<file path="config.mk">
export PLATFORM = asap7
export DESIGN_NAME = ftq_redirect_read_pipe_flat
export DESIGN_NICKNAME = d
export VERILOG_FILES = /design/src/rtl/ftq_redirect_pkg.sv /design/src/rtl/ftq_redirect_read_pipe_if.sv /design/src/rtl/ftq_redirect_skid_q.sv /design/src/rtl/ftq_redirect_read_pipe.sv /design/src/flat_wrapper.sv
export SDC_FILE = /design/constraint.sdc
export NUM_CORES = 1
export LEC_CHECK = 0
export BUFFER_PORTS_ARGS = -buffer_cell BUFx2_ASAP7_75t_R
export CAP_MARGIN = 25
export CORE_MARGIN = 1
export CORE_UTILIZATION = 51
export CORNER = WC
export CTS_CLUSTER_DIAMETER = 30
export DETAILED_ROUTE_END_ITERATION = 7
export GPL_TIMING_DRIVEN = 0
export PLACE_DENSITY = 0.77
export SYNTH_ARGS = -nofsm -noshare
export SYNTH_HDL_FRONTEND = slang
export SYNTH_SLANG_ARGS = --single-unit
</file>
<file path="constraint.sdc">
# times in ps, capacitances in fF
create_clock -name clock -period 480 [get_ports clock]
set_input_delay 72 -clock clock [delete_from_list [all_inputs] [get_ports clock]]
set_output_delay 72 -clock clock [all_outputs]
set_load 10 [all_outputs]
</file>
<file path="src/rtl/ftq_redirect_pkg.sv">
// Shared widths, the packed redirect-meta layout and small helpers for the
// FTQ redirect read pipe.
package ftq_redirect_pkg;

   localparam int ENTRIES = 64;
   localparam int IDX_W   = 6;
   localparam int META_W  = 84;

   typedef struct packed {
      logic       hist_ptr_flag;
      logic [7:0] hist_ptr_value;
      logic [3:0] ssp;
      logic [2:0] sctr;
      logic       tosw_flag;
      logic [4:0] tosw_value;
      logic       tosr_flag;
      logic [4:0] tosr_value;
      logic       nos_flag;
      logic [4:0] nos_value;
      logic [49:0] top_addr;
   } redirect_meta_t;

   typedef enum logic {
      SRC_BACKEND = 1'b0,
      SRC_IFU     = 1'b1
   } redirect_src_e;

   function automatic logic [7:0] sat_inc8(input logic [7:0] v);
      return (v == 8'hFF) ? v : v + 8'd1;
   endfunction

endpackage

</file>
<file path="src/rtl/ftq_redirect_read_pipe_if.sv">
// Request, memory, snoop and recovery-packet signals of the redirect read pipe.
interface ftq_redirect_read_pipe_if import ftq_redirect_pkg::*; #(
   parameter int IDX_W  = ftq_redirect_pkg::IDX_W,
   parameter int META_W = ftq_redirect_pkg::META_W
);
   logic              io_bkRedirect_valid;
   logic              io_bkRedirect_ftqIdx_flag;
   logic [IDX_W-1:0]  io_bkRedirect_ftqIdx_value;
   logic              io_ifuRedirect_valid;
   logic              io_ifuRedirect_ready;
   logic              io_ifuRedirect_ftqIdx_flag;
   logic [IDX_W-1:0]  io_ifuRedirect_ftqIdx_value;
   logic              io_mem_ren;
   logic [IDX_W-1:0]  io_mem_raddr;
   logic [META_W-1:0] io_mem_rdata;
   logic              io_snoop_wen;
   logic [IDX_W-1:0]  io_snoop_waddr;
   logic [META_W-1:0] io_snoop_wdata;
   logic              io_out_valid;
   logic              io_out_ready;
   logic              io_out_src;
   logic              io_out_ftqIdx_flag;
   logic [IDX_W-1:0]  io_out_ftqIdx_value;
   logic [META_W-1:0] io_out_meta;
   logic [7:0]        io_ifuDropCnt;

   modport master (
      output io_bkRedirect_valid, io_bkRedirect_ftqIdx_flag, io_bkRedirect_ftqIdx_value,
      output io_ifuRedirect_valid, io_ifuRedirect_ftqIdx_flag, io_ifuRedirect_ftqIdx_value,
      input  io_ifuRedirect_ready,
      input  io_mem_ren, io_mem_raddr,
      output io_mem_rdata,
      output io_snoop_wen, io_snoop_waddr, io_snoop_wdata,
      input  io_out_valid, io_out_src, io_out_ftqIdx_flag, io_out_ftqIdx_value, io_out_meta,
      output io_out_ready,
      input  io_ifuDropCnt
   );

   modport slave (
      input  io_bkRedirect_valid, io_bkRedirect_ftqIdx_flag, io_bkRedirect_ftqIdx_value,
      input  io_ifuRedirect_valid, io_ifuRedirect_ftqIdx_flag, io_ifuRedirect_ftqIdx_value,
      output io_ifuRedirect_ready,
      output io_mem_ren, io_mem_raddr,
      input  io_mem_rdata,
      input  io_snoop_wen, io_snoop_waddr, io_snoop_wdata,
      output io_out_valid, io_out_src, io_out_ftqIdx_flag, io_out_ftqIdx_value, io_out_meta,
      input  io_out_ready,
      output io_ifuDropCnt
   );
endinterface

</file>
<file path="src/rtl/ftq_redirect_skid_q.sv">
// Two-entry packet FIFO with synchronous flush; a full queue still accepts
// an enqueue when the head pops in the same cycle.
module ftq_redirect_skid_q import ftq_redirect_pkg::*; #(
   parameter int WIDTH = 8
) (
   input  logic             clock,
   input  logic             reset,
   input  logic             flush,
   input  logic             enq_valid,
   input  logic [WIDTH-1:0] enq_data,
   output logic             head_valid,
   output logic [WIDTH-1:0] head_data,
   input  logic             deq_ready,
   output logic [1:0]       count
);
   logic [WIDTH-1:0] slot [2];
   logic             rd_ptr;
   logic             wr_ptr;
   logic             deq;
   logic             enq;

   assign head_valid = (count != 2'd0);
   assign head_data  = slot[rd_ptr];
   assign deq        = head_valid && deq_ready;
   assign enq        = enq_valid && ((count != 2'd2) || deq);

   always_ff @(posedge clock) begin
      if (reset || flush) begin
         count  <= 2'd0;
         rd_ptr <= 1'b0;
         wr_ptr <= 1'b0;
      end else begin
         if (enq) wr_ptr <= ~wr_ptr;
         if (deq) rd_ptr <= ~rd_ptr;
         count <= count + {1'b0, enq} - {1'b0, deq};
      end
   end

   always_ff @(posedge clock) begin
      if (enq && !flush) slot[wr_ptr] <= enq_data;
   end

endmodule

</file>
<file path="src/rtl/ftq_redirect_read_pipe.sv">
// Reads redirect meta for backend/IFU redirects, forwards same-cycle snoop
// writes, and queues recovery packets; a backend redirect supersedes all.
module ftq_redirect_read_pipe import ftq_redirect_pkg::*; #(
   parameter int ENTRIES = ftq_redirect_pkg::ENTRIES,
   parameter int IDX_W   = ftq_redirect_pkg::IDX_W,
   parameter int META_W  = ftq_redirect_pkg::META_W
) (
   input  logic                   clock,
   input  logic                   reset,
   ftq_redirect_read_pipe_if.slave bus
);
   localparam int PKT_W = 2 + IDX_W + META_W;

   logic              bk_accept;
   logic              ifu_ready;
   logic              ifu_accept;
   logic              accept;
   logic              acc_flag;
   logic [IDX_W-1:0]  acc_value;
   logic              fwd_hit;
   logic              credit;

   logic              s1_valid;
   redirect_src_e     s1_src;
   logic              s1_flag;
   logic [IDX_W-1:0]  s1_value;
   logic              s1_fwd;
   logic [META_W-1:0] s1_snoop_data;
   logic [META_W-1:0] s1_meta;

   logic [1:0]        q_count;
   logic              q_head_valid;
   logic [PKT_W-1:0]  q_head_data;
   logic [7:0]        drop_cnt;

   // S1 and queued packets both consume IFU credit; the backend never waits.
   assign credit     = ({1'b0, q_count} + {2'b00, s1_valid}) < 3'd2;
   assign bk_accept  = bus.io_bkRedirect_valid && !reset;
   assign ifu_ready  = !reset && !bus.io_bkRedirect_valid && credit;
   assign ifu_accept = bus.io_ifuRedirect_valid && ifu_ready;
   assign accept     = bk_accept || ifu_accept;

   assign acc_value = bk_accept  ? bus.io_bkRedirect_ftqIdx_value  :
                      ifu_accept ? bus.io_ifuRedirect_ftqIdx_value : '0;
   assign acc_flag  = bk_accept  ? bus.io_bkRedirect_ftqIdx_flag   :
                      ifu_accept ? bus.io_ifuRedirect_ftqIdx_flag  : 1'b0;

   // A write to a slot beyond the populated entries never lands in memory.
   assign fwd_hit = accept && bus.io_snoop_wen &&
                    (bus.io_snoop_waddr == acc_value) && (int'(acc_value) < ENTRIES);

   assign bus.io_ifuRedirect_ready = ifu_ready;
   assign bus.io_mem_ren           = accept;
   assign bus.io_mem_raddr         = acc_value;

   always_ff @(posedge clock) begin
      if (reset) s1_valid <= 1'b0;
      else       s1_valid <= accept;
   end

   always_ff @(posedge clock) begin
      if (accept) begin
         s1_src   <= bk_accept ? SRC_BACKEND : SRC_IFU;
         s1_flag  <= acc_flag;
         s1_value <= acc_value;
         s1_fwd   <= fwd_hit;
      end
      if (fwd_hit) s1_snoop_data <= bus.io_snoop_wdata;
   end

   assign s1_meta = s1_fwd ? s1_snoop_data : bus.io_mem_rdata;

   ftq_redirect_skid_q #(.WIDTH(PKT_W)) u_skid_q (
      .clock      (clock),
      .reset      (reset),
      .flush      (bk_accept),
      .enq_valid  (s1_valid && !bk_accept),
      .enq_data   ({s1_src, s1_flag, s1_value, s1_meta}),
      .head_valid (q_head_valid),
      .head_data  (q_head_data),
      .deq_ready  (bus.io_out_ready),
      .count      (q_count)
   );

   assign bus.io_out_valid = q_head_valid;
   assign {bus.io_out_src, bus.io_out_ftqIdx_flag,
           bus.io_out_ftqIdx_value, bus.io_out_meta} = q_head_data;

   always_ff @(posedge clock) begin
      if (reset)
         drop_cnt <= 8'd0;
      else if (bus.io_ifuRedirect_valid && bus.io_bkRedirect_valid)
         drop_cnt <= sat_inc8(drop_cnt);
   end

   assign bus.io_ifuDropCnt = drop_cnt;

endmodule

</file>
<file path="src/flat_wrapper.sv">
// flat-port wrapper written by rule: the top's interface ports become plain ports
module ftq_redirect_read_pipe_flat import ftq_redirect_pkg::*;
#(
   parameter int ENTRIES = ftq_redirect_pkg::ENTRIES,
   parameter int IDX_W   = ftq_redirect_pkg::IDX_W,
   parameter int META_W  = ftq_redirect_pkg::META_W
)
  (clock, reset, bus_io_bkRedirect_valid, bus_io_bkRedirect_ftqIdx_flag, bus_io_bkRedirect_ftqIdx_value, bus_io_ifuRedirect_valid, bus_io_ifuRedirect_ftqIdx_flag, bus_io_ifuRedirect_ftqIdx_value, bus_io_ifuRedirect_ready, bus_io_mem_ren, bus_io_mem_raddr, bus_io_mem_rdata, bus_io_snoop_wen, bus_io_snoop_waddr, bus_io_snoop_wdata, bus_io_out_valid, bus_io_out_src, bus_io_out_ftqIdx_flag, bus_io_out_ftqIdx_value, bus_io_out_meta, bus_io_out_ready, bus_io_ifuDropCnt);
  ftq_redirect_read_pipe_if #(.IDX_W(IDX_W), .META_W(META_W)) bus_i ();
  input  logic clock;
  input  logic reset;
  input wire logic [$bits(bus_i.io_bkRedirect_valid)-1:0] bus_io_bkRedirect_valid;
  input wire logic [$bits(bus_i.io_bkRedirect_ftqIdx_flag)-1:0] bus_io_bkRedirect_ftqIdx_flag;
  input wire logic [$bits(bus_i.io_bkRedirect_ftqIdx_value)-1:0] bus_io_bkRedirect_ftqIdx_value;
  input wire logic [$bits(bus_i.io_ifuRedirect_valid)-1:0] bus_io_ifuRedirect_valid;
  input wire logic [$bits(bus_i.io_ifuRedirect_ftqIdx_flag)-1:0] bus_io_ifuRedirect_ftqIdx_flag;
  input wire logic [$bits(bus_i.io_ifuRedirect_ftqIdx_value)-1:0] bus_io_ifuRedirect_ftqIdx_value;
  output wire logic [$bits(bus_i.io_ifuRedirect_ready)-1:0] bus_io_ifuRedirect_ready;
  output wire logic [$bits(bus_i.io_mem_ren)-1:0] bus_io_mem_ren;
  output wire logic [$bits(bus_i.io_mem_raddr)-1:0] bus_io_mem_raddr;
  input wire logic [$bits(bus_i.io_mem_rdata)-1:0] bus_io_mem_rdata;
  input wire logic [$bits(bus_i.io_snoop_wen)-1:0] bus_io_snoop_wen;
  input wire logic [$bits(bus_i.io_snoop_waddr)-1:0] bus_io_snoop_waddr;
  input wire logic [$bits(bus_i.io_snoop_wdata)-1:0] bus_io_snoop_wdata;
  output wire logic [$bits(bus_i.io_out_valid)-1:0] bus_io_out_valid;
  output wire logic [$bits(bus_i.io_out_src)-1:0] bus_io_out_src;
  output wire logic [$bits(bus_i.io_out_ftqIdx_flag)-1:0] bus_io_out_ftqIdx_flag;
  output wire logic [$bits(bus_i.io_out_ftqIdx_value)-1:0] bus_io_out_ftqIdx_value;
  output wire logic [$bits(bus_i.io_out_meta)-1:0] bus_io_out_meta;
  input wire logic [$bits(bus_i.io_out_ready)-1:0] bus_io_out_ready;
  output wire logic [$bits(bus_i.io_ifuDropCnt)-1:0] bus_io_ifuDropCnt;
  assign bus_i.io_bkRedirect_valid = bus_io_bkRedirect_valid;
  assign bus_i.io_bkRedirect_ftqIdx_flag = bus_io_bkRedirect_ftqIdx_flag;
  assign bus_i.io_bkRedirect_ftqIdx_value = bus_io_bkRedirect_ftqIdx_value;
  assign bus_i.io_ifuRedirect_valid = bus_io_ifuRedirect_valid;
  assign bus_i.io_ifuRedirect_ftqIdx_flag = bus_io_ifuRedirect_ftqIdx_flag;
  assign bus_i.io_ifuRedirect_ftqIdx_value = bus_io_ifuRedirect_ftqIdx_value;
  assign bus_io_ifuRedirect_ready = bus_i.io_ifuRedirect_ready;
  assign bus_io_mem_ren = bus_i.io_mem_ren;
  assign bus_io_mem_raddr = bus_i.io_mem_raddr;
  assign bus_i.io_mem_rdata = bus_io_mem_rdata;
  assign bus_i.io_snoop_wen = bus_io_snoop_wen;
  assign bus_i.io_snoop_waddr = bus_io_snoop_waddr;
  assign bus_i.io_snoop_wdata = bus_io_snoop_wdata;
  assign bus_io_out_valid = bus_i.io_out_valid;
  assign bus_io_out_src = bus_i.io_out_src;
  assign bus_io_out_ftqIdx_flag = bus_i.io_out_ftqIdx_flag;
  assign bus_io_out_ftqIdx_value = bus_i.io_out_ftqIdx_value;
  assign bus_io_out_meta = bus_i.io_out_meta;
  assign bus_i.io_out_ready = bus_io_out_ready;
  assign bus_io_ifuDropCnt = bus_i.io_ifuDropCnt;
  ftq_redirect_read_pipe #(.ENTRIES(ENTRIES), .IDX_W(IDX_W), .META_W(META_W)) u_core (.clock(clock), .reset(reset), .bus(bus_i));
endmodule
</file>
<file path="asap7_excerpts/config.mk">
# Excerpt of asap7/config.mk
# The design's config.mk overrides what is set with ?=.
export DONT_USE_CELLS          = *x1p*_ASAP7* *xp*_ASAP7*
export DONT_USE_CELLS          += SDF* ICG*
export IO_PLACER_H             ?= M4
export IO_PLACER_V             ?= M5
export MIN_ROUTING_LAYER       ?= M2
export MIN_CLK_ROUTING_LAYER   ?= M4
export MAX_ROUTING_LAYER       ?= M7
</file>
<file path="asap7_excerpts/tech.lef">
# Excerpt of asap7/lef/asap7_tech_1x_201209.lef
LAYER M2
  TYPE ROUTING ;
  DIRECTION HORIZONTAL ;
  WIDTH 0.018 ;
  PITCH 0.045 0.036 ;
END M2
LAYER M3
  TYPE ROUTING ;
  DIRECTION VERTICAL ;
  PITCH 0.036 ;
  WIDTH 0.018 ;
END M3
LAYER M4
  TYPE ROUTING ;
  DIRECTION HORIZONTAL ;
  PITCH 0.048 ;
  WIDTH 0.024 ;
END M4
LAYER M5
  TYPE ROUTING ;
  DIRECTION VERTICAL ;
  PITCH 0.048 ;
  WIDTH 0.024 ;
END M5
LAYER M6
  TYPE ROUTING ;
  DIRECTION HORIZONTAL ;
  PITCH 0.064 ;
  WIDTH 0.032 ;
END M6
LAYER M7
  TYPE ROUTING ;
  DIRECTION VERTICAL ;
  PITCH 0.064 ;
  WIDTH 0.032 ;
  TYPE ROUTING ;
  DIRECTION VERTICAL ;
END M7
# Excerpt of asap7/lef/asap7sc7p5t_28_R_1x_220121a.lef
SITE asap7sc7p5t
  CLASS CORE ;
  SIZE 0.054 BY 0.270 ;
END asap7sc7p5t
</file>
<file path="asap7_excerpts/setRC.tcl">
# Excerpt of asap7/setRC.tcl
# kohm/um and fF/um, for estimates until the routed wires are extracted.
set_layer_rc -layer M2 -resistance 4.62311E-02 -capacitance 1.84542E-01
set_layer_rc -layer M3 -resistance 3.63251E-02 -capacitance 1.53955E-01
set_layer_rc -layer M4 -resistance 2.03083E-02 -capacitance 1.89434E-01
set_layer_rc -layer M5 -resistance 1.93005E-02 -capacitance 1.71593E-01
set_layer_rc -layer M6 -resistance 1.18619E-02 -capacitance 1.76146E-01
set_layer_rc -layer M7 -resistance 1.25311E-02 -capacitance 1.47030E-01
set_wire_rc -signal -resistance 3.23151E-02 -capacitance 1.73323E-01
set_wire_rc -clock -resistance 5.13971E-02 -capacitance 1.44549E-01
</file>
<file path="asap7_excerpts/cells.lib">
/* Parts of the Liberty data used for synthesis and timing (excerpt, values as in the source). It
   holds, for a selection of cell families, the type with the most total area after synthesis of the
   first run. Some cells of the worst setup path after layout of the first run are included. Delay
   tables are given for some arcs of that path, cut to the rows and columns near its slews and
   loads. Of an arc's conditions, only those that set its delay on the path are kept. Units and
   nominal conditions, the same in each file, are given once. Other cells, attributes and tables are
   omitted. */
/* asap7/lib/NLDM/asap7sc7p5t_AO_RVT_SS_nldm_211120.lib.gz */
library (asap7sc7p5t_AO_RVT_SS_nldm_211120) {
  delay_model : table_lookup;
  capacitive_load_unit (1,ff);
  leakage_power_unit : "1pW";
  time_unit : "1ps";
  voltage_unit : "1V";
  nom_temperature : 100;
  nom_voltage : 0.63;
  operating_conditions (PVT_0P63V_100C) {
    process : 1;
    temperature : 100;
    voltage : 0.63;
  }
  lu_table_template (delay_template_7x7_x1) {
    variable_1 : input_net_transition;
    variable_2 : total_output_net_capacitance;
  }
  cell (AOI21x1_ASAP7_75t_R) {
    area : 0.11664;
    leakage_power () {
      value : 1808.77;
    }
    pin (Y) {
      direction : output;
      function : "(!A1 * !B) + (!A2 * !B)";
      max_capacitance : 23.04;
      timing () {
        related_pin : "B";
        timing_sense : negative_unate;
        timing_type : combinational;
        when : "(A1 * !A2)";
        cell_rise (delay_template_7x7_x1) {
          index_1 ("10, 20");
          index_2 ("0.36, 0.72, 1.44");
          values ( \
            "14.0341, 16.4854, 21.2389", \
            "17.0664, 19.4792, 24.1901" \
          );
        }
      }
    }
    pin (A1) {
      direction : input;
      capacitance : 1.02945;
    }
    pin (A2) {
      direction : input;
      capacitance : 0.885352;
    }
    pin (B) {
      direction : input;
      capacitance : 1.06635;
    }
  }
  cell (AOI22x1_ASAP7_75t_R) {
    area : 0.1458;
    pin (Y) {
      direction : output;
      function : "(!A1 * !B1) + (!A1 * !B2) + (!A2 * !B1) + (!A2 * !B2)";
      max_capacitance : 46.08;
      timing () {
        related_pin : "A1";
        timing_sense : negative_unate;
        timing_type : combinational;
        when : "(A2 * !B1 * B2)";
        cell_fall (delay_template_7x7_x1) {
          index_1 ("40, 80");
          index_2 ("1.44, 2.88");
          values ( \
            "22.7679, 30.1138", \
            "29.4401, 38.2002" \
          );
        }
      }
    }
    pin (A1) {
      direction : input;
      capacitance : 0.987656;
    }
    pin (A2) {
      direction : input;
      capacitance : 1.12209;
    }
    pin (B1) {
      direction : input;
      capacitance : 0.901128;
    }
    pin (B2) {
      direction : input;
      capacitance : 1.03835;
    }
  }
}
/* asap7/lib/NLDM/asap7sc7p5t_INVBUF_RVT_SS_nldm_220122.lib.gz */
library (asap7sc7p5t_INVBUF_RVT_SS_nldm_211120) {
  lu_table_template (delay_template_7x7_x1) {
    variable_1 : input_net_transition;
    variable_2 : total_output_net_capacitance;
  }
  cell (BUFx3_ASAP7_75t_R) {
    area : 0.08748;
    pin (Y) {
      direction : output;
      function : "A";
      max_capacitance : 92.16;
      timing () {
        related_pin : "A";
        timing_sense : positive_unate;
        timing_type : combinational;
        cell_fall (delay_template_7x7_x1) {
          index_1 ("10, 20, 40");
          index_2 ("5.76, 11.52");
          values ( \
            "35.4588, 45.4512", \
            "39.1304, 49.1311", \
            "46.0787, 56.0753" \
          );
        }
      }
    }
    pin (A) {
      direction : input;
      capacitance : 0.587707;
    }
  }
}
/* asap7/lib/NLDM/asap7sc7p5t_OA_RVT_SS_nldm_211120.lib.gz */
library (asap7sc7p5t_OA_RVT_SS_nldm_211120) {
  lu_table_template (delay_template_7x7_x1) {
    variable_1 : input_net_transition;
    variable_2 : total_output_net_capacitance;
  }
  cell (OA211x2_ASAP7_75t_R) {
    area : 0.11664;
    leakage_power () {
      value : 2244.72;
    }
    pin (Y) {
      direction : output;
      function : "(A1 * B * C) + (A2 * B * C)";
      max_capacitance : 92.16;
    }
    pin (A1) {
      direction : input;
      capacitance : 0.452518;
    }
    pin (A2) {
      direction : input;
      capacitance : 0.481403;
    }
    pin (B) {
      direction : input;
      capacitance : 0.364942;
    }
    pin (C) {
      direction : input;
      capacitance : 0.375156;
    }
  }
  cell (OA221x2_ASAP7_75t_R) {
    area : 0.23328;
    pin (Y) {
      direction : output;
      function : "(A1 * B1 * C) + (A1 * B2 * C) + (A2 * B1 * C) + (A2 * B2 * C)";
      max_capacitance : 92.16;
      timing () {
        related_pin : "A1";
        timing_sense : positive_unate;
        timing_type : combinational;
        when : "(!A2 * B1 * !B2 * C)";
        cell_fall (delay_template_7x7_x1) {
          index_1 ("10, 20");
          index_2 ("5.76, 11.52");
          values ( \
            "70.2955, 86.6101", \
            "72.6612, 88.9476" \
          );
        }
      }
    }
    pin (A1) {
      direction : input;
      capacitance : 0.803396;
    }
    pin (A2) {
      direction : input;
      capacitance : 0.862698;
    }
    pin (B1) {
      direction : input;
      capacitance : 0.78509;
    }
    pin (B2) {
      direction : input;
      capacitance : 0.84716;
    }
    pin (C) {
      direction : input;
      capacitance : 0.839372;
    }
  }
}
/* asap7/lib/NLDM/asap7sc7p5t_SEQ_RVT_SS_nldm_220123.lib */
library (asap7sc7p5t_SEQ_RVT_SS_nldm_220123) {
  lu_table_template (delay_template_7x7) {
    variable_1 : input_net_transition;
    variable_2 : total_output_net_capacitance;
  }
  cell (DFFHQNx1_ASAP7_75t_R) {
    area : 0.2916;
    leakage_power () {
      value : 3148.24;
    }
    pin (QN) {
      direction : output;
      function : "IQN";
      max_capacitance : 46.08;
      timing () {
        related_pin : "CLK";
        timing_sense : non_unate;
        timing_type : rising_edge;
        cell_rise (delay_template_7x7) {
          index_1 ("20, 40");
          index_2 ("0.72, 1.44, 2.88");
          values ( \
            "74.3807, 82.0118, 94.5251", \
            "81.1795, 88.81, 101.323" \
          );
        }
      }
    }
    pin (CLK) {
      direction : input;
      capacitance : 0.446638;
    }
    pin (D) {
      direction : input;
      capacitance : 0.524726;
    }
    ff (IQN,IQNN) {
      clocked_on : "CLK";
      next_state : "!D";
    }
  }
}
/* asap7/lib/NLDM/asap7sc7p5t_SIMPLE_RVT_SS_nldm_211120.lib.gz */
library (asap7sc7p5t_SIMPLE_RVT_SS_nldm_211120) {
  lu_table_template (delay_template_7x7_x1) {
    variable_1 : input_net_transition;
    variable_2 : total_output_net_capacitance;
  }
  cell (AND3x2_ASAP7_75t_R) {
    area : 0.10206;
    pin (Y) {
      direction : output;
      function : "(A * B * C)";
      max_capacitance : 92.16;
      timing () {
        related_pin : "C";
        timing_sense : positive_unate;
        timing_type : combinational;
        cell_rise (delay_template_7x7_x1) {
          index_1 ("10, 20, 40");
          index_2 ("1.44, 2.88, 5.76, 11.52");
          values ( \
            "42.6967, 49.3225, 60.3982, 80.0486", \
            "44.7684, 51.4141, 62.4758, 82.1349", \
            "48.6515, 55.1477, 66.2, 85.834" \
          );
        }
      }
    }
    pin (A) {
      direction : input;
      capacitance : 0.548068;
    }
    pin (B) {
      direction : input;
      capacitance : 0.509482;
    }
    pin (C) {
      direction : input;
      capacitance : 0.542222;
    }
  }
  cell (AND4x1_ASAP7_75t_R) {
    area : 0.10206;
    leakage_power () {
      value : 1383.4;
    }
    pin (Y) {
      direction : output;
      function : "(A * B * C * D)";
      max_capacitance : 46.08;
    }
    pin (A) {
      direction : input;
      capacitance : 0.553061;
    }
    pin (B) {
      direction : input;
      capacitance : 0.510941;
    }
    pin (C) {
      direction : input;
      capacitance : 0.507309;
    }
    pin (D) {
      direction : input;
      capacitance : 0.526481;
    }
  }
  cell (NAND2x1_ASAP7_75t_R) {
    area : 0.08748;
    leakage_power () {
      value : 1019.9;
    }
    pin (Y) {
      direction : output;
      function : "(!A) + (!B)";
      max_capacitance : 46.08;
    }
    pin (A) {
      direction : input;
      capacitance : 0.924899;
    }
    pin (B) {
      direction : input;
      capacitance : 0.924444;
    }
  }
}
</file>
* Cells and area after synthesis of the first run, for the excerpt's cell types
** Cells by type
- DFFHQNx1 :: count 291, total area 84.856 µm²
- AOI21x1 :: count 260, total area 30.326 µm²
- OA211x2 :: count 174, total area 20.295 µm²
- NAND2x1 :: count 197, total area 17.234 µm²
- AND4x1 :: count 86, total area 8.777 µm²
- BUFx3 :: count 12, total area 1.050 µm²
- OA221x2 :: count 1, total area 0.233 µm²
- AOI22x1 :: count 1, total area 0.146 µm²
- AND3x2 :: count 1, total area 0.102 µm²
- other types (23) :: count 513, total area 39.803 µm²
- total :: count 1536, total area 202.822 µm²

* Worst setup path after layout of the first run, arc by arc
With extracted wires. A load is pins plus wire; the timer also models wire resistance, so a delay can differ from the table's value at that load.
** Start of the path
- Path type :: register to register
- Clock arrival at the launching flip-flop :: 141.8 ps
** Arc by arc
- DFFHQNx1 :: pins CLK -> QN, edge in and out rise -> rise, wire delay to the input 0.0 ps, input transition 22.2 ps, load 0.62 fF, cell delay 74.0 ps
- BUFx3 :: pins A -> Y, edge in and out rise -> rise, wire delay to the input 0.0 ps, input transition 25.8 ps, load 5.27 fF, cell delay 38.2 ps
- OA21x2 :: pins A2 -> Y, edge in and out rise -> rise, wire delay to the input 0.2 ps, input transition 32.0 ps, load 2.06 fF, cell delay 40.6 ps
- AND3x2 :: pins C -> Y, edge in and out rise -> rise, wire delay to the input 0.2 ps, input transition 23.5 ps, load 4.76 fF, cell delay 59.1 ps
- AOI22x1 :: pins A1 -> Y, edge in and out rise -> fall, wire delay to the input 0.4 ps, input transition 47.6 ps, load 2.21 fF, cell delay 28.0 ps
- BUFx6f :: pins A -> Y, edge in and out fall -> fall, wire delay to the input 0.3 ps, input transition 37.9 ps, load 1.54 fF, cell delay 33.4 ps
- OA221x2 :: pins A1 -> Y, edge in and out fall -> fall, wire delay to the input 0.2 ps, input transition 10.6 ps, load 8.42 fF, cell delay 76.5 ps
- BUFx6f :: pins A -> Y, edge in and out fall -> fall, wire delay to the input 1.9 ps, input transition 60.3 ps, load 9.15 fF, cell delay 46.9 ps
- BUFx3 :: pins A -> Y, edge in and out fall -> fall, wire delay to the input 1.8 ps, input transition 26.5 ps, load 6.32 fF, cell delay 42.1 ps
- AND4x1 :: pins D -> Y, edge in and out fall -> fall, wire delay to the input 0.6 ps, input transition 29.2 ps, load 1.40 fF, cell delay 35.7 ps
- AOI21x1 :: pins B -> Y, edge in and out fall -> rise, wire delay to the input 0.2 ps, input transition 19.9 ps, load 0.62 fF, cell delay 18.8 ps
** At the end point
- Arrival :: 641.0 ps
- Required time :: 597.3 ps
- Path slack :: -43.7 ps

==> results of run 1 <==
## sequential cells by signal (all words and copies together), names as in the netlist, named ones only
signal and cells:
u_core.u_skid_q.wr_ptr 1, u_core.s1_src 1, u_core.s1_fwd 1, u_core.u_skid_q.count 2, u_core.u_skid_q.slot 184, u_core.bus.io_ifuDropCnt 8, u_core.s1_snoop_data 84, u_core.s1_flag 1
u_core.s1_value 6, u_core.u_skid_q.rd_ptr 1, u_core.s1_valid 1
## cell type report
type | count | area (um^2) | area share [%]
buffer | 132 | 16.6 | 6.14
clock buffer | 64 | 9.24 | 3.42
clock inverter | 2 | 0.146 | 0.0539
inverter | 200 | 8.76 | 3.24
multi-input combinational | 912 | 100 | 37.1
sequential | 291 | 84.9 | 31.4
tap | 146 | 4.26 | 1.58
timing repair buffer | 506 | 46.0 | 17.0
## worst max-delay path: cells and delay by family (launching register included)
kind            cells  cell delay [ps]
compound gates      4              164
buf+inv             4              161
flops               1               74
simple gates        2               95
## worst max path at each step
stage / start / endpoint / depth (start not counted)
2_1_floorplan: u_core.u_skid_q.count[1] / u_core.s1_snoop_data[0] / 9
3_3_place_gp: reset / u_core.u_skid_q.slot[1][90] / 8
3_5_place_dp: reset / u_core.u_skid_q.slot[1][91] / 8
4_1_cts: u_core.s1_valid / bus_io_mem_raddr[1] / 6
5_1_grt: u_core.u_skid_q.count[1] / bus_io_mem_raddr[1] / 6
6_report: u_core.s1_valid / u_core.s1_snoop_data[82] / 10
## through the flow
| stage | utilization, % | std cells | cell area, um^2 |
|---|---|---|---|
| finish | 69.0 | 2253 | 270 |
| global route | 69.0 | 2253 | 270 |
| CTS | 68.2 | 2248 | 267 |
| detailed placement | 58.5 | 1982 | 229 |
| global placement | 58.5 | 1982 | 229 |
| floorplan | - | 1536 | 203 |
## what timing repair did
| action | CTS | global route |
|---|---|---|
| hold buffers | 178 | 0 |
| pin swaps | 16 | 17 |
| resized for setup | 429 | 58 |
| endpoints found under the setup margin | 348 | 314 |
| setup buffers | 15 | 3 |
| cloned | 9 | 2 |
| hold endpoints to repair | 264 | 0 |
## per-layer routing
| metal | GRT usage (%) | vias to the layer above | share of wire, % |
|---|---|---|---|
| M1 | - | 6333 | - |
| M2 | 29.3 | 8957 | 36 |
| M3 | 27.6 | 1157 | 49 |
| M4 | 3.88 | 243 | 11 |
| M5 | 4.41 | 0 | 4.6 |
| M6 | 0 | 0 | 0 |
| M7 | 0 | - | 0 |
## cells in the final DEF (no fill, tap or decap), types with 34 or more instances in the layout
master and n:
BUFx2 472, DFFHQNx1 291, AOI21x1 260, INVx1 199, OA211x2 174, NAND2x1 136, BUFx6f 118, OA21x2 105
AND4x1 85, NAND2x2 61, BUFx12f 35, BUFx8 34
## power by group
group / internal (mW) / leakage [nW] / switching [mW]
Sequential: 0.770 / 946 / 0.104
Clock: 0.278 / 170 / 0.201
Combinational: 0.282 / 2490 / 0.315
Total: 1.33 / 3600 / 0.620
## logic make-up after synthesis
| logic type | count (synthesis) | share of synthesized area, % |
|---|---|---|
| flops | 291 | 41.8 |
| simple gates | 351 | 16.1 |
| compound gates | 557 | 31.2 |
| buf+inv | 334 | 10.5 |
| xor+xnor | 3 | 0.237 |
==> results.toml, run 1 <==
[synthesis]
synth_fp_nets = 1730
netlist_top_cells_count = "DFFHQNx1, AOI21x1, INVx1"
synth_top_area_cell = "DFFHQNx1"
syn_area_per_cell_um2 = 0.132
yosysMostFrequentCell = "DFFHQNx1"
synth-seq-cells = 291
yosys-top-cells-area = "DFFHQNx1, AOI21x1, OA211x2"
async_flop_share_pct = 0
synth.top_cell.area_share_pct = 41.8
syn_inst = 1536
yosysSeqAreaShare_pct = 41.8
synth-main-ff-cell = "DFFHQNx1"
syn_area_um2 = 203
synth_warnings = 1
ys_types = 32

[route]
wire_per_inst_um = 2.41
dr.pass1.iters = 4
ant_nets = 0
wl_m4_um = 582
wl_m2_mm = 1.93
num_vias = 16690
drt_wl_total_mm = 5.43
drcViolationCount = 0
drt_iter0_drc = 220
via_per_inst = 7.41
m3WireLength_mm = 2.66

[sta]
slew_violations = 0
fmax_ghz = 1.91
finalSetupViolCount = 243
holdWs_ps = 13.3
tightest_slew_ps = 105
period_share_pct = 109
rsz0062_at_grt = "yes"
min_period_ps = 524
final_hold_viol_count = 0
tns_ps = -5506
fin_ws_ps = -43.7
slew_headroom_pct = 67.2
clock-skew-final_ps = 12.9

[worst_setup_path]
cp-start-kind = "flip-flop"
critPathMaxFanout = 10
crit_path_end_kind = "flip-flop"
critPathArrivalTime_ps = 641
r2r_end = "u_core.s1_snoop_data[82]"
cpMaxStageDelayCell = "OA221x2"
crit_type = "reg2reg"
rr_startpoint = "u_core.s1_valid"
path_cells = "BUFx3 -> OA21x2 -> AND3x2 -> AOI22x1 -> BUFx6f -> OA221x2 -> BUFx6f -> BUFx3 -> AND4x1 -> AOI21x1"
rrSetupSlack_ps = -44
crit_required_ps = 597
worstRegToRegCells = 10
slowest_delay_ps = 77

[placed_design]
place_ws_ps = -65.4
detailedPlacementHpwl_mm = 3.78
place.gp.congestion = 0.575
io_buffers = 300

[clocking]
clockBufferDepth = 3
clkTransAtPathRegs_ps = 23
clock-root-buffer = "BUFx4"
cts_tree = "built"
numCtsBuffers = 37
insertion_delay_ps = 145
numClockSinks = 291
cts_max_level = 2

[cells_and_area]
drive_gt1_share_pct = 51.4
final_nets = 2274
fillers = 1839
insertedDiodeCount = 0
area_growth_pct = 33.2

[pwr]
p_leak_nw = 3600
p_total_mw = 1.95
ir_drop_mv = 2.41
p_per_area_mw_per_mm2 = 7230

[floorplanning]
fp.coreArea_um2 = 392
die_y_um = 21.9
die_w_um = 21.9
dieArea_um2 = 481
initial_utilization_pct = 51.8
num_rows = 73
io_pins = 303

[run_status]
violations = "setup timing"
status = "complete, but fails checks"

[flow_run]
max-cap-violations = 0

[hold_path]
hold_start = "bus_io_ifuRedirect_ftqIdx_value[1]"
holdPathStages = 5
hold_path_class = "in2reg"
hold_path_end = "u_core.s1_value[1]"

[global_routing]
grt_start_max_net_pins = 12
grt_pass1_wl_mm = 8.16
grtUsageTotal_pct = 13.4
grt_pass1_vias = 15588
gr-total-overflow = 0
Note: power is estimated with default switching activity, not from simulation.
==> run 2, diff against run 1 <==
- CORE_MARGIN: 1 -> 3
==> run 2 against run 1 <==
The flow still finishes with violations (setup timing). Register-to-register slack better by 15 ps. Design area up 4.3%. First-iteration DRC count increased by 67%. Largest cell class unchanged. Sequential power about the same. Sequential cell count did not move. Critical path depth decreased by 3. Largest power group unchanged.
==> results.toml, run 2 (synthesis results as in run 1) <==
[sta]
tns_ps = -4304
min_period_ps = 519
finalSetupViolCount = 225
slew_violations = 0
fin_ws_ps = -39.3
holdWs_ps = 12.9
rsz0062_at_grt = "yes"
tightest_slew_ps = 127
slew_headroom_pct = 60.3
clock-skew-final_ps = 10.2
final_hold_viol_count = 0
fmax_ghz = 1.93
period_share_pct = 108

[global_routing]
grt_pass1_wl_mm = 8.81
gr-total-overflow = 0
grtUsageTotal_pct = 10.4
grt_start_max_net_pins = 11
grt_pass1_vias = 15337

[worst_setup_path]
cp-start-kind = "flip-flop"
crit_required_ps = 408
critPathArrivalTime_ps = 447
crit_path_end_kind = "primary output"
crit_type = "reg2out"
critPathMaxFanout = 5

[route]
dr.pass1.iters = 4
via_per_inst = 7.38
drt_iter0_drc = 368
wire_per_inst_um = 2.71
num_vias = 16982
drt_wl_total_mm = 6.24
drcViolationCount = 0
ant_nets = 0

[clocking]
clockBufferDepth = 3
insertion_delay_ps = 143
cts_tree = "built"
clkTransAtPathRegs_ps = 22
numCtsBuffers = 37
clock-root-buffer = "BUFx4"
cts_max_level = 2
numClockSinks = 291

[cells_and_area]
top_register = "u_core.u_skid_q.slot"
largest_register_ffs = 184
final_cell_mix = "BUFx2, DFFHQNx1, AOI21x1"
fillers = 1700
final_common_cell = "BUFx2"
final_nets = 2330
insertedDiodeCount = 0
final_cells = 2301
area_growth_pct = 38.9
drive_gt1_share_pct = 51.7

[placed_design]
place.gp.congestion = 0.574
io_buffers = 300
place_inst = 1980
place_ws_ps = -58.9
detailedPlacementHpwl_mm = 4.37

[floorplanning]
io_pins = 303
die_w_um = 25.9
fp.coreArea_um2 = 386
initial_utilization_pct = 52.5
dieArea_um2 = 673
die_y_um = 25.9
num_rows = 72

[pwr]
p_leak_nw = 4050
ir_drop_mv = 2.48
cellInternalPower_mw = 1.32
p_sw_uw = 625
pwr-share-seq_pct = 44.8
clkPwrFrac_pct = 23.1
comb_power_share_pct = 32.2
swShare_pct = 32.1
p_per_area_mw_per_mm2 = 6910

[run_status]
status = "complete, but fails checks"
violations = "setup timing"

[hold_path]
hold_path_class = "in2reg"

[flow_run]
max-cap-violations = 0
==> run 2: cell count changes in the layout (fill, tap and decap cells not counted), sizes merged <==
cell | previous run | this run
BUF | 702 | 753
INV | 202 | 201
==> run 2: timing repair <==
| action | 4_1_cts | 5_1_grt |
|---|---|---|
| setup endpoints to repair | 349 | 323 |
| cloned | 19 | 18 |
| setup buffers | 24 | 31 |
| hold endpoints to repair | 260 | 5 |
| hold buffers | 175 | 4 |
| pin swaps | 62 | 9 |
| resized for setup | 509 | 165 |
==> run 2: routing by layer <==
metal	track usage, %	wire length (um)	share of wire, %
M2	21.1	2010	32
M3	20.4	2890	46
M4	4.87	883	14
M5	4.49	451	7.2
M6	0	0	0
M7	0	4	0.064
==> run 2: worst paths after layout <==
| kind | from | endpoint | slack, ps | depth (start not counted) |
|---|---|---|---|---|
| setup / recovery | flip-flop | bus_io_out_meta[11] | -39 | 7 |
| hold / removal | bus_io_snoop_wdata[74] | u_core.s1_snoop_data[74] | 13 | 4 |
| setup reg to reg | u_core.u_skid_q.count[1] | u_core.s1_snoop_data[71] | -28 | 10 |
| hold reg to reg | u_core.u_skid_q.slot[1][26] | u_core.u_skid_q.slot[1][26] | 77 | 1 |
==> run 2: cell type report <==
cell class	instances	area (um^2)	share of cell area, %
plain buffers	128	20.8	7.38
clock buffers	59	8.40	2.98
clock inverters	1	0.0729	0.0259
inverters	200	8.76	3.11
multi-input cells	912	99.4	35.3
flip-flops and latches	291	84.9	30.1
well taps	144	4.20	1.49
repair buffers	566	55.3	19.6
==> run 2: critical path: stages, from the launching register on <==
cell      delay [ps]
DFFHQNx1          81
BUFx6f            41
BUFx6f            34
BUFx12f           28
BUFx12f           27
NAND2x1           16
OA21x2            37
BUFx6f            34
==> run 2: per-stage QoR <==
step           area, um^2  utilization [%]  total power [mW]
2_1_floorplan         203                -              1.28
3_3_place_gp          229             59.3              1.38
3_5_place_dp          229             59.3              1.39
4_1_cts               271             70.0              1.92
5_1_grt               282             72.9              2.00
6_report              282             72.9              1.95
==> run 2: power by group through the flow <==
stage / clock network [mW] / registers (mW) / logic [mW]
2_1_floorplan: 0 / 0.872 / 0.403
3_3_place_gp: 0 / 0.881 / 0.498
3_5_place_dp: 0 / 0.884 / 0.503
4_1_cts: 0.449 / 0.870 / 0.604
5_1_grt: 0.469 / 0.880 / 0.650
6_report: 0.449 / 0.872 / 0.626
